==> src/rtl/vram_write_queue.sv <==
// vram_write_queue
// Buffers CPU-side VRAM writes in a small FIFO and drains them into a
// single-port framebuffer RAM. Scanout reads normally win arbitration; a
// flush request gives the queue priority until it has fully drained.
//
// state    | meaning
// ---------+--------------------------------------------------------------
// ST_NORMAL| scanout reads have priority, queue drains in idle cycles
// ST_FLUSH | queue has priority, reads granted only once the queue is empty
module vram_write_queue #(
    parameter int ADDR_W     = 16,
    parameter int DATA_W     = 16,
    parameter int FIFO_DEPTH = 8
) (
    input  logic                          i_clock,
    input  logic                          i_reset,
    input  logic                          i_wr_en,
    input  logic [ADDR_W-1:0]             i_wr_addr,
    input  logic [DATA_W-1:0]             i_wr_data,
    input  logic                          i_flush_req,
    output logic                          o_flush_done,
    input  logic                          i_rd_req,
    input  logic [ADDR_W-1:0]             i_rd_addr,
    output logic                          o_rd_grant,
    output logic                          o_rd_valid,
    output logic [DATA_W-1:0]             o_rd_data,
    output logic                          o_vram_en,
    output logic                          o_vram_we,
    output logic [ADDR_W-1:0]             o_vram_addr,
    output logic [DATA_W-1:0]             o_vram_wdata,
    input  logic [DATA_W-1:0]             i_vram_rdata,
    output logic [$clog2(FIFO_DEPTH):0]   o_fifo_level,
    output logic                          o_fifo_full,
    output logic                          o_overflow,
    output logic [7:0]                    o_drop_count
);

    localparam int PTR_W = $clog2(FIFO_DEPTH);
    localparam int LVL_W = PTR_W + 1;
    localparam logic [LVL_W-1:0] LVL_FULL = LVL_W'(FIFO_DEPTH);

    typedef enum logic [0:0] {
        ST_NORMAL = 1'b0,
        ST_FLUSH  = 1'b1
    } state_t;

    state_t             r_state;
    logic               r_flush_done;
    logic               r_rd_valid;
    logic               r_overflow;
    logic [7:0]         r_drop_count;
    logic [PTR_W-1:0]   r_wr_ptr;
    logic [PTR_W-1:0]   r_rd_ptr;
    logic [LVL_W-1:0]   r_level;
    logic [ADDR_W-1:0]  r_mem_addr [FIFO_DEPTH];
    logic [DATA_W-1:0]  r_mem_data [FIFO_DEPTH];

    logic               w_empty;
    logic               w_full;
    logic               w_push;
    logic               w_pop;
    logic               w_drop;
    logic               w_grant;
    logic               w_en;
    logic               w_we;
    logic [ADDR_W-1:0]  w_addr;
    logic [DATA_W-1:0]  w_wdata;
    logic [LVL_W-1:0]   w_level_next;

    assign w_empty = (r_level == '0);
    assign w_full  = (r_level == LVL_FULL);

    // Arbitration between the queue head and scanout; no idle cycle between accesses.
    // Held quiet while reset is asserted so the RAM sees no stray access.
    always_comb begin
        w_grant = 1'b0;
        w_pop   = 1'b0;
        w_en    = 1'b0;
        w_we    = 1'b0;
        w_addr  = '0;
        w_wdata = '0;
        if (!i_reset) begin
            if (r_state == ST_FLUSH && !w_empty) begin
                w_en    = 1'b1;
                w_we    = 1'b1;
                w_addr  = r_mem_addr[r_rd_ptr];
                w_wdata = r_mem_data[r_rd_ptr];
                w_pop   = 1'b1;
            end else if (i_rd_req) begin
                w_grant = 1'b1;
                w_en    = 1'b1;
                w_addr  = i_rd_addr;
            end else if (!w_empty) begin
                w_en    = 1'b1;
                w_we    = 1'b1;
                w_addr  = r_mem_addr[r_rd_ptr];
                w_wdata = r_mem_data[r_rd_ptr];
                w_pop   = 1'b1;
            end
        end
    end

    // A full queue still accepts a write when the head is leaving the same cycle.
    assign w_push = i_wr_en && (!w_full || w_pop);
    assign w_drop = i_wr_en && w_full && !w_pop;

    // Next entry count; pop is only ever issued on a non-empty queue.
    always_comb begin
        w_level_next = r_level;
        if (w_push && !w_pop) begin
            w_level_next = r_level + 1'b1;
        end else if (w_pop && !w_push) begin
            w_level_next = r_level - 1'b1;
        end
    end

    // Queue payload storage; contents need no reset since level gates visibility.
    always_ff @(posedge i_clock) begin
        if (w_push) begin
            r_mem_addr[r_wr_ptr] <= i_wr_addr;
            r_mem_data[r_wr_ptr] <= i_wr_data;
        end
    end

    // Queue pointers, level and drop accounting.
    always_ff @(posedge i_clock) begin
        if (i_reset) begin
            r_wr_ptr     <= '0;
            r_rd_ptr     <= '0;
            r_level      <= '0;
            r_overflow   <= 1'b0;
            r_drop_count <= '0;
        end else begin
            if (w_push) begin
                r_wr_ptr <= r_wr_ptr + 1'b1;
            end
            if (w_pop) begin
                r_rd_ptr <= r_rd_ptr + 1'b1;
            end
            r_level <= w_level_next;
            if (w_drop) begin
                r_overflow <= 1'b1;
                if (r_drop_count != 8'hFF) begin
                    r_drop_count <= r_drop_count + 8'd1;
                end
            end
        end
    end

    // Read data is valid the cycle after a grant, matching the sync RAM latency.
    always_ff @(posedge i_clock) begin
        if (i_reset) begin
            r_rd_valid <= 1'b0;
        end else begin
            r_rd_valid <= w_grant;
        end
    end

    // Mode FSM: flush holds until the queue is seen empty, then pulses flush_done.
    always_ff @(posedge i_clock) begin
        if (i_reset) begin
            r_state      <= ST_NORMAL;
            r_flush_done <= 1'b0;
        end else begin
            r_flush_done <= 1'b0;
            case (r_state)
                ST_NORMAL: begin
                    if (i_flush_req) begin
                        r_state <= ST_FLUSH;
                    end
                end
                ST_FLUSH: begin
                    if (w_level_next == '0) begin
                        r_state      <= ST_NORMAL;
                        r_flush_done <= 1'b1;
                    end
                end
                default: r_state <= ST_NORMAL;
            endcase
        end
    end

    assign o_flush_done = r_flush_done;
    assign o_rd_grant   = w_grant;
    assign o_rd_valid   = r_rd_valid;
    assign o_rd_data    = r_rd_valid ? i_vram_rdata : '0;
    assign o_vram_en    = w_en;
    assign o_vram_we    = w_we;
    assign o_vram_addr  = w_addr;
    assign o_vram_wdata = w_wdata;
    assign o_fifo_level = r_level;
    assign o_fifo_full  = w_full;
    assign o_overflow   = r_overflow;
    assign o_drop_count = r_drop_count;

endmodule

==> config.mk <==
export PLATFORM = ihp-sg13g2
export DESIGN_NAME = vram_write_queue
export DESIGN_NICKNAME = d
export VERILOG_FILES = /design/src/rtl/vram_write_queue.sv
export SDC_FILE = /design/constraint.sdc
export NUM_CORES = 1
export LEC_CHECK = 0
export ABC_AREA = 0
export BUFFER_PORTS_ARGS = -buffer_cell sg13g2_buf_2
export CAP_MARGIN = 25
export CORE_AREA = 18 18 216 219
export CTS_BUF_LIST = sg13g2_buf_16
export DETAILED_ROUTE_END_ITERATION = 12
export DIE_AREA = 0 0 234 237
export PLACE_DENSITY = 0.86
export REMOVE_ABC_BUFFERS = 1
export SETUP_SLACK_MARGIN = 0.2
export SLEW_MARGIN = 20
export SYNTH_ARGS = -nofsm -noshare
export SYNTH_HDL_FRONTEND = slang
export SYNTH_SLANG_ARGS = --single-unit
==> constraint.sdc <==
create_clock -name i_clock -period 4.35 [get_ports i_clock]
set_clock_uncertainty 0.1 [all_clocks]
set_input_delay 0.2175 -clock i_clock [delete_from_list [all_inputs] [get_ports i_clock]]
set_output_delay 0.2175 -clock i_clock [all_outputs]
set_load 0.02 [all_outputs]
==> results of run 1 <==
[state kept, by name (all words and copies together) (netlist names), named ones only]
signal	cells
r_rd_ptr	3
o_rd_valid	1
o_overflow	1
r_mem_addr	128
o_fifo_level	4
r_wr_ptr	3
r_mem_data	128
o_drop_count	8
o_flush_done	1
r_state	1
[synthesized netlist by cell type (2+ instances only)]
library cell | n | share of area [%]
nor3_1 | 6 | 0.22
nor4_1 | 2 | 0.089
nand2_1 | 25 | 0.75
nor2b_1 | 3 | 0.11
xnor2_1 | 10 | 0.60
or2_1 | 2 | 0.075
nor2_1 | 24 | 0.72
buf_16 | 3 | 0.56
dfrbpq_1 | 281 | 57
mux4_1 | 64 | 10
nor2_2 | 5 | 0.22
buf_2 | 6 | 0.22
inv_1 | 23 | 0.51
buf_8 | 14 | 1.4
a21oi_1 | 26 | 0.97
nand4_1 | 3 | 0.13
nand2b_1 | 21 | 0.78
mux2_1 | 271 | 20
nand3_1 | 7 | 0.26
or3_1 | 2 | 0.10
and2_1 | 21 | 0.78
a22oi_1 | 15 | 0.67
buf_4 | 17 | 1.0
o21ai_1 | 8 | 0.30
nor4_2 | 2 | 0.18
buf_1 | 60 | 1.8
xor2_1 | 5 | 0.30
[power groups by stage]
stage	clock network [uW]	logic, uW	registers [uW]
6_report	2470	1410	4350
5_1_grt	2570	1510	4390
4_1_cts	2480	1410	4360
3_5_place_dp	0	1390	4380
3_3_place_gp	0	1360	4360
2_1_floorplan	0	1110	4400
[per-stage QoR]
| stage | hold WS, ns | power (uW) |
|---|---|---|
| 2_1_floorplan | 0.1702 | 5506 |
| 3_3_place_gp | 0.1812 | 5724 |
| 3_5_place_dp | 0.1837 | 5771 |
| 4_1_cts | 0.03299 | 8238 |
| 5_1_grt | 0.05439 | 8466 |
| 6_report | 0.06121 | 8227 |
[critical path: stages, from the launching register on]
cell and delay [ns]:
dfrbpq_1 0.28, buf_2 0.25, buf_1 0.30, buf_1 0.41, mux4_1 0.33, nand2b_1 0.05, a21oi_1 0.07, buf_2 0.11
[kinds of logic (layout without fill, tap and decap cells)]
kind of cell	Yosys count	after routing
other	1	281
AND/OR/NAND/NOR	128	128
flip-flops	281	281
AO/OA/AOI/OAI	51	51
multiplexers	335	335
XOR/XNOR	15	15
buffers and inverters	124	282
[cell type report]
cell class	count	area, sq um	share of cell area, %
flip-flops and latches	281	13770	47.16
multi-input cells	529	9217	31.58
clock buffers	50	2268	7.770
tie cells	281	2039	6.987
repair buffers	207	1749	5.992
inverters	24	143.3	0.4911
clock inverters	1	5.443	0.01865
[worst paths after layout]
check        cells after the start                          end                  startpoint
max                              7              o_vram_wdata[1]                    register
min reg2reg                      2      o_overflow$_SDFFE_PP0P_     o_overflow$_SDFFE_PP0P_
max reg2reg                      8  r_mem_data[2][14]$_DFFE_PP_  o_fifo_level[0]$_SDFF_PP0_
min                              3           r_state$_SDFF_PP0_                 i_flush_req
[metal layers]
metal	part of all wire [%]	global-route usage, %	vias up
Metal5	0	0	-
Metal3	44	15.80	101
Metal1	-	-	4221
Metal2	54	25.30	3832
Metal4	1.6	0.02389	0
==> impl_results.md, run 1 <==
* First-pass GRT wire length at about 65000 um
* Sw Ratio at about a fifth
* CTS Buf Count at 45
* Clock root buffer: buf_16
* DR vias at about 8.2k
* Sink Count at roughly 280
* Required @ worst endpoint at a little over 4 ns
* WL/cell at around 31 um
* Clk Latency, worst-skew pair at about 0.26 ns
* Hpwl dp at 31060 um
* Max_cap viols at 0
* Clock Tree Buf Depth at 3
* Final total negative setup slack at 0 ns
* Cell Area, Placed at 26910 sq um
* Num tapcells at 0
* Setup bufs post-CTS at 0
* Vias in the first global route at a little under 9k
* P_int at roughly 6700 uW
* Flop pwr share at roughly 53%
* Post-synthesis cell type count at 36
* Area growth syn-to-layout at 19.94%
* Crit path kind: reg2out
* Fin nets at 1438
* Hold Path Class: in2reg
* Critical Path AT at approximately 2.1 ns
* RSZ-0062 raised after global routing: false
* Number of gates resized after cts at 0
* Worst relative slew slack at about 84%
* Max-fanout violation count at 0
* Fin area at just under 30000 sq um
* Hold buffer count at cts at 0
* Post-synthesis sequential area ratio at a little under three fifths
* Static leakage at ~0.84 uW
* Starting Density at between 60% and 70%
* Pin count of the biggest net entering global routing at 9
* Metal2 WL at 22950 um
* Antenna viol nets, final at 0
* Routability congestion estimate from global placement at 0.4902
* XOR/XNOR Fraction of Synth Area at less than 1%
* DR vias/cell at between 5 and 6
* Simple-gate area share of the yosys netlist at around 4.7%
* H-tree depth at 3
* Power per cell area at 281.9 nW/um^2
* Clock power share at 30.0%
* Worst slew pin tran at approximately 0.4 ns
* DIE WIDTH at approximately 230 um
* TritonCTS clock tree: done
* Post-Route WL at 42600 um
* Largest family of logic cells by synthesized area: multiplexers
* Core area at around 39000 sq um
* Die ar. at 55460 sq um
* IO Port Bufs at between 100 and 150
* Fin crit share at a little over half
* Post-route DRC at 0
* Metal4 wire length at around 700 um
* Status: finished, final reports clean
* Achievable frequency at 418.8 MHz
* Initial antenna violation count at 0
* Maximum vdd ir drop at between 4 and 5 mV
* # rows at 52
* Synth Register Bits at 281
* Hold Vio Cnt, Final at 0
* Synthesized cell area at ~24000 sq um
* Share of layout cells above drive strength 1 at between 10 and 15%
* Die Y at between 200 and 250 um
* Startpoint types: register
* WL Metal3 at about 19000 um
* Commonest non-fill, non-tap cells in the layout: dfrbpq_1 (281), tiehi (281), mux2_1 (271), buf_2 (136), buf_1 (71)
* Final setup viols at 0
* Layout Cells excl Fill at between 1k and 1.5k
* Final Util at 75.09%
* IO Pins at 136
* Compound-Gate Fraction of Synth Area at approximately 2%
* Worst-path maximum fanout at 8
* NetSw at 1569 uW
* Ant. Diodes at 0
* Synth warn at 1
* Post-route minimum period at 2.388 ns
* Fin worst setup slack at between 1.5 and 2 ns
* Placed cell count at ~1.3k
* Remaining Overflow, GRT at 0
* Worst setup EP type: primary output
* Initial DRC Count at 407
* Fill cell count at between 1k and 1.5k
* Clk slew on worst S/H paths at about 0.030 ns
* Top_reg_cell synth: dfrbpq_1
* Post-Place Setup Slack at slightly above 2 ns
* Final slew viol count at 0
* Cells after Synth at between 900 and 1k
* FF-to-FF setup slack at a little over 2 ns
* Gate power share at 17.1%
* GRT Total Usage at 10.01%
* Multiplexer area fraction after synthesis at between 30% and 40%
* Drt pass-1 iters at 4
* Average size of a mapped cell at 26.03 sq um
Power figures use the tool's default switching activity.
==> inputs of run 2 (changes only) <==
--- a/config.mk
+++ b/config.mk
@@ -8,11 +8,11 @@
 export ABC_AREA = 0
 export BUFFER_PORTS_ARGS = -buffer_cell sg13g2_buf_2
 export CAP_MARGIN = 25
-export CORE_AREA = 18 18 216 219
+export CORE_AREA = 18 18 223 226
 export CTS_BUF_LIST = sg13g2_buf_16
 export DETAILED_ROUTE_END_ITERATION = 12
-export DIE_AREA = 0 0 234 237
-export PLACE_DENSITY = 0.86
+export DIE_AREA = 0 0 241 244
+export PLACE_DENSITY = 0.81
 export REMOVE_ABC_BUFFERS = 1
 export SETUP_SLACK_MARGIN = 0.2
 export SLEW_MARGIN = 20
==> constraint.sdc (replaced) <==
create_clock -name i_clock -period 2.3 [get_ports i_clock]
set_clock_uncertainty 0.1 [all_clocks]
set_input_delay 0.115 -clock i_clock [delete_from_list [all_inputs] [get_ports i_clock]]
set_output_delay 0.115 -clock i_clock [all_outputs]
set_load 0.02 [all_outputs]
==> run 2 against run 1 <==
Global-route usage shrank 0.47 points. Sequential share of layout area shrank 1.2 points. Sequential power grew 90%. Non-clock buffer count grew 47. Clock power grew 87%. Clock-buffer cell count is the same. Combinational power grew 91%. Worst hold slack gained 0.037 ns. Final cell count grew 3.4%. Critical path type is now in2reg.
==> impl_results.md, run 2 (same netlist as run 1, synthesis figures left out) <==
* Post-route DRC at 0 (unchanged)
* Hold Slack at 0.09792 ns (+0.03671 ns)
* Status: finished, final reports clean
* Initial DRC Count at 333 (-18%)
* Crit path kind: in2reg
* WL/cell at 29.90 um (-3.6%)
* Clock root buffer: buf_16
* Initial antenna violation count at 0 (unchanged)
* RSZ-0062 raised after global routing: false
* Metal2 Use GR at 23.89% (-1.4 points)
* Power, Total at 15580 uW (+89%)
* Remaining Overflow, GRT at 0 (unchanged)
* Max-fanout violation count at 0 (unchanged)
* Worst slew pin tran at 0.3553 ns (-0.05260 ns)
* Worst setup EP type: register
* # rows at 54 (+3.8%)
* Drt pass-1 iters at 4 (unchanged)
* Required @ worst endpoint at 2.34 ns (-1.69 ns)
* Share of layout cells above drive strength 1 at 15.49% (+1.2 points)
* Fill cell count at 1665 (+16%)
* Clk slew on worst S/H paths at 0.02 ns (about the same)
* Die Y at 244 um (+3.0%)
* Sink Count at 281 (unchanged)
* IO Pins at 136 (unchanged)
* H-tree depth at 3 (unchanged)
* Critical Path AT at 2.03 ns (-0.04 ns)
* Maximum vdd ir drop at 6.257 mV (+53%)
* Placed cell count at 1332 (+0.76%)
* Max_cap viols at 0 (unchanged)
* WL Metal3 at 18760 um (-0.99%)
* Metal2 WL at 23230 um (+1.2%)
* Post-route minimum period at 1.985 ns
* Routability congestion estimate from global placement at 0.5106 (+4.2%)
* Ant. Diodes at 0 (unchanged)
* Antenna viol nets, final at 0 (unchanged)
* Commonest non-fill, non-tap cells in the layout: tiehi (281), dfrbpq_1 (280), mux2_1 (271), buf_2 (151), mux4_1 (64)
* Startpoint types: input port
* Achievable frequency at 503.8 MHz
* Hold Path Class: in2reg
* Power per cell area at 519.9 nW/um^2 (+84%)
* Fin crit share at a little under nine tenths
* DR vias/cell at 5.672 (-4.5%)
* IO Port Bufs at 135 (unchanged)
* Pin count of the biggest net entering global routing at 9 (unchanged)
* Vias in the first global route at 8855 (+0.83%)
* Hpwl dp at 31170 um (+0.36%)
* Final setup viols at 0 (unchanged)
* DIE WIDTH at 241 um (+3.0%)
* Die ar. at 58800 sq um (+6.0%)
* Worst relative slew slack at 85.83% (+2.1 points)
* TritonCTS clock tree: done
* Metal4 GRT Util at 0.2115% (+0.19 points)
* GR Layer Usage Metal3 at 15.08% (-0.72 points)
* Clock Tree Buf Depth at 3 (unchanged)
* Fin nets at 1485 (+3.3%)
* GRT Total Usage at 9.538% (-0.47 points)
* Num tapcells at 0 (unchanged)
* DR vias at 8054 (-1.2%)
* Starting Density at 58.31% (-4.3 points)
* Metal4 wire length at 465 um (-33%)
* Clk Latency, worst-skew pair at 0.26 ns (about the same)
* First-pass GRT wire length at 64740 um (+0.11%)
* Most Crowded Layer GR: Metal2
* Final slew viol count at 0 (unchanged)
* Hold Vio Cnt, Final at 0 (unchanged)
* Commonest non-fill, non-tap cell in the layout: tiehi
* Core area at 41740 sq um (+7.4%)
* Static leakage at 0.9740 uW (+16%)
* Post-Route WL at 42460 um (-0.32%)
* Worst-path maximum fanout at 7 (-1)
* Area growth syn-to-layout at 23.10%
* CTS Buf Count at 45 (unchanged)
* Layout Cells excl Fill at 1420 (+3.4%)
## run 2: layout make-up
| type | count | area (sq um) | area share [%] |
|---|---|---|---|
| flip-flops and latches | 281 | 13770 | 45.95 |
| multi-input cells | 529 | 9221 | 30.78 |
| repair buffers | 254 | 2515 | 8.394 |
| clock buffers | 50 | 2268 | 7.570 |
| tie cells | 281 | 2039 | 6.807 |
| inverters | 24 | 143.3 | 0.4784 |
| clock inverters | 1 | 5.443 | 0.01817 |
## run 2: timing repair
action / 4_1_cts / 5_1_grt
gates resized for setup: 1 / 5
endpoints found under the hold margin: 223 / 0
setup endpoints to repair: 15 / 19
pin swaps: 1 / 0
hold buffers: 35 / 0
setup buffers: 2 / 0
## run 2: power by group
group,switching (uW),internal [uW]
registers,386,7870
logic,1070,1620
clock network,1470,3160
total,2930,12600
## run 2: final timing paths
kind / from / to / slack [ns] / cells after the start
setup / recovery: i_rd_req / r_mem_data[2][0]$_DFFE_PP_ / 0.31 / 10
hold / removal: i_reset / o_drop_count[1]$_SDFFE_PP0P_ / 0.1 / 3
setup reg to reg: o_fifo_level[0]$_SDFF_PP0_ / r_mem_data[2][0]$_DFFE_PP_ / 0.33 / 8
hold reg to reg: o_drop_count[6]$_SDFFE_PP0P_ / o_drop_count[6]$_SDFFE_PP0P_ / 0.21 / 2
## run 2: per-layer routing
metal	part of all wire, %	up-vias
Metal1	-	4318
Metal4	1.1	2
Metal2	55	3667
Metal3	44	67
Metal5	0.016	-
## run 2: critical path, stage by stage
cell	delay (ns)
dlygate4sd3_1	0.35
buf_2	0.09
nor2b_1	0.21
or3_2	0.21
inv_8	0.04
o21ai_1	0.25
nand2b_1	0.30
buf_8	0.16
buf_2	0.13
mux2_1	0.18
## run 2: stage by stage
step | instance area, sq um | setup slack [ns] | TNS [ns] | utilization (%)
after floorplan | 25170 | -0.1147 | -4.293 | -
after global placement | 27090 | 0.3901 | 0 | 64.90
after detailed placement | 27090 | 0.3393 | 0 | 64.90
after CTS | 29950 | 0.2147 | 0 | 71.76
after global routing | 29960 | 0.2136 | 0 | 71.78
final | 29960 | 0.3149 | 0 | 71.78
==> inputs of run 3 (changes only) <==
--- a/config.mk
+++ b/config.mk
@@ -6,13 +6,13 @@
 export NUM_CORES = 1
 export LEC_CHECK = 0
 export ABC_AREA = 0
-export BUFFER_PORTS_ARGS = -buffer_cell sg13g2_buf_2
 export CAP_MARGIN = 25
-export CORE_AREA = 18 18 223 226
+export CORE_AREA = 18 18 218 221
 export CTS_BUF_LIST = sg13g2_buf_16
 export DETAILED_ROUTE_END_ITERATION = 12
-export DIE_AREA = 0 0 241 244
-export PLACE_DENSITY = 0.81
+export DIE_AREA = 0 0 236 239
+export DONT_BUFFER_PORTS = 1
+export PLACE_DENSITY = 0.77
 export REMOVE_ABC_BUFFERS = 1
 export SETUP_SLACK_MARGIN = 0.2
 export SLEW_MARGIN = 20
==> run 3 against run 2 <==
First-iteration DRC count down 2.1%. Critical path type is now reg2reg. Die area fell by 4.1%. Non-clock buffer count is 124 lower. Critical endpoint is now r_mem_addr[6][5]$_DFFE_PP_.
==> impl_results.md, run 3 (same netlist as run 1, synthesis figures left out) <==
* Status: finished, final reports clean
* DR vias at 7577 (-5.9%)
* IO Pins at 136 (unchanged)
* R2R cell count at 7 (-1)
* CTS Buf Count at 45 (unchanged)
* Sink Count at 281 (unchanged)
* Max_cap viols at 0 (unchanged)
* Cell Area, Placed at 25860 sq um (-4.5%)
* Post-Place Setup Slack at 0.2793 ns (-0.05998 ns)
* Hold Path Class: in2reg
* Worst slew pin tran at 0.3881 ns (+0.03276 ns)
* Clock Tree Buf Depth at 3 (unchanged)
* Die Y at 239 um (-2.0%)
* Commonest non-fill, non-tap cell in the layout: tiehi
* Critical Path AT at 2.01 ns (-0.02 ns)
* Final total negative setup slack at 0 ns (unchanged)
* Fin area at 28810 sq um (-3.9%)
* TritonCTS clock tree: done
* Post-route DRC at 0 (unchanged)
* Startpoint types: register
* Hold Vio Cnt, Final at 0 (unchanged)
* DR vias/cell at 5.846 (+3.1%)
* Final setup viols at 0 (unchanged)
* Post-Route WL at 41170 um (-3.0%)
* Clock root buffer: buf_16
* Power per cell area at 535.6 nW/um^2 (+3.0%)
* Hold path startpoint: i_wr_en
* Initial DRC Count at 326 (-2.1%)
* Crit path kind: reg2reg
* Pin count of the biggest net entering global routing at 21 (+12)
* Achievable frequency at 506.9 MHz (+0.63%)
* # rows at 53 (-1.9%)
* GRT Total Usage at 9.528% (-0.010 points)
* Required @ worst endpoint at 2.33 ns (about the same)
* Clk slew on worst S/H paths at 0.02 ns (about the same)
* Post-route minimum period at 1.973 ns (-0.01240 ns)
* Core area at 40000 sq um (-4.2%)
* RSZ-0062 raised after global routing: false
* Fill cell count at 1570 (-5.7%)
* Drt pass-1 iters at 4 (unchanged)
* Crit. Startpoint: o_fifo_level[2]$_SDFF_PP0_
* Worst-path maximum fanout at 8 (+1)
* H-tree depth at 3 (unchanged)
* Hold path depth at 4 (+1)
* Ant. Diodes at 0 (unchanged)
* Fin crit share at 85.77% (-0.54 points)
* Hpwl dp at 29990 um (-3.8%)
* Placed cell count at 1204 (-9.6%)
* Power, Total at 15430 uW (-0.94%)
* Num tapcells at 0 (unchanged)
* Die ar. at 56400 sq um (-4.1%)
* Layout Cells excl Fill at 1296 (-8.7%)
* WL/cell at 31.77 um (+6.2%)
* Max-fanout violation count at 0 (unchanged)
* Share of layout cells above drive strength 1 at 7.330% (-8.2 points)
* Clk Latency, worst-skew pair at 0.26 ns (about the same)
* Fin worst setup slack at 0.3273 ns (+0.01240 ns)
* IO Port Bufs at 0 (-100%)
* Vias in the first global route at 8378 (-5.4%)
* Worst relative slew slack at 84.52% (-1.3 points)
* Worst setup EP type: register
* Fin nets at 1361 (-8.4%)
* Worst R2R Start: o_fifo_level[2]$_SDFF_PP0_
* Final slew viol count at 0 (unchanged)
* First-pass GRT wire length at 62810 um (-3.0%)
* Routability congestion estimate from global placement at 0.4998 (-2.1%)
* Starting Density at 60.84% (+2.5 points)
* Remaining Overflow, GRT at 0 (unchanged)
* Commonest non-fill, non-tap cells in the layout: tiehi (281), dfrbpq_1 (280), mux2_1 (271), buf_1 (65), mux4_1 (64)
* Static leakage at 0.9241 uW (-5.1%)
* Area growth syn-to-layout at 18.36%
* Antenna viol nets, final at 0 (unchanged)
* Maximum vdd ir drop at 11.26 mV (+80%)
* DIE WIDTH at 236 um (-2.1%)
* Initial antenna violation count at 0 (unchanged)
## run 3: final timing paths
path / endpoint / slack, ns
setup / recovery: r_mem_addr[6][5]$_DFFE_PP_ / 0.33
setup reg to reg: r_mem_addr[6][5]$_DFFE_PP_ / 0.33
hold / removal: r_wr_ptr[0]$_SDFFE_PP0P_ / 0.04
hold reg to reg: r_mem_addr[7][15]$_DFFE_PP_ / 0.21
## run 3: cell type report
type / count / area [sq um] / share of cell area [%]
Sequential cell: 281 / 13770 / 47.80
Multi-Input combinational cell: 529 / 9232 / 32.05
Clock buffer: 50 / 2268 / 7.874
Tie cell: 281 / 2039 / 7.080
Timing Repair Buffer: 130 / 1348 / 4.680
Inverter: 24 / 145.2 / 0.5039
Clock inverter: 1 / 5.443 / 0.01890
## run 3: critical path: stages, from the launching register on
cell      delay [ns]
dfrbpq_1        0.31
nor4_2          0.12
or3_2           0.26
inv_8           0.04
o21ai_1         0.16
nor2_2          0.29
buf_1           0.32
mux2_1          0.23
## run 3: timing repair
| action | in CTS | in global routing |
|---|---|---|
| endpoints found under the setup margin | 17 | 48 |
| hold endpoints to repair | 281 | 0 |
| pin swaps | 2 | 3 |
| setup buffers | 1 | 1 |
| hold buffers | 36 | 0 |
| gates resized for setup | 5 | 7 |
| gates cloned | 0 | 0 |
## run 3: routing by layer
metal   wire, um  up-vias  track usage, %
Metal1         -     4075               -
Metal2     21780     3458           22.83
Metal3     19010       44           15.88
Metal4       384        0               0
Metal5         0        -               0
## run 3: through the flow
stage	utilization [%]	hold WS, ns
after floorplan	-	0.06772
after global placement	64.65	0.08274
after detailed placement	64.65	0.08303
after CTS	71.88	0.005219
after global routing	72.01	0.01149
final	72.01	0.03777
## run 3: power breakdown
part	total (uW)	switching [uW]	internal (uW)
registers	8230	362	7870
logic	2570	1050	1520
clock network	4630	1470	3160
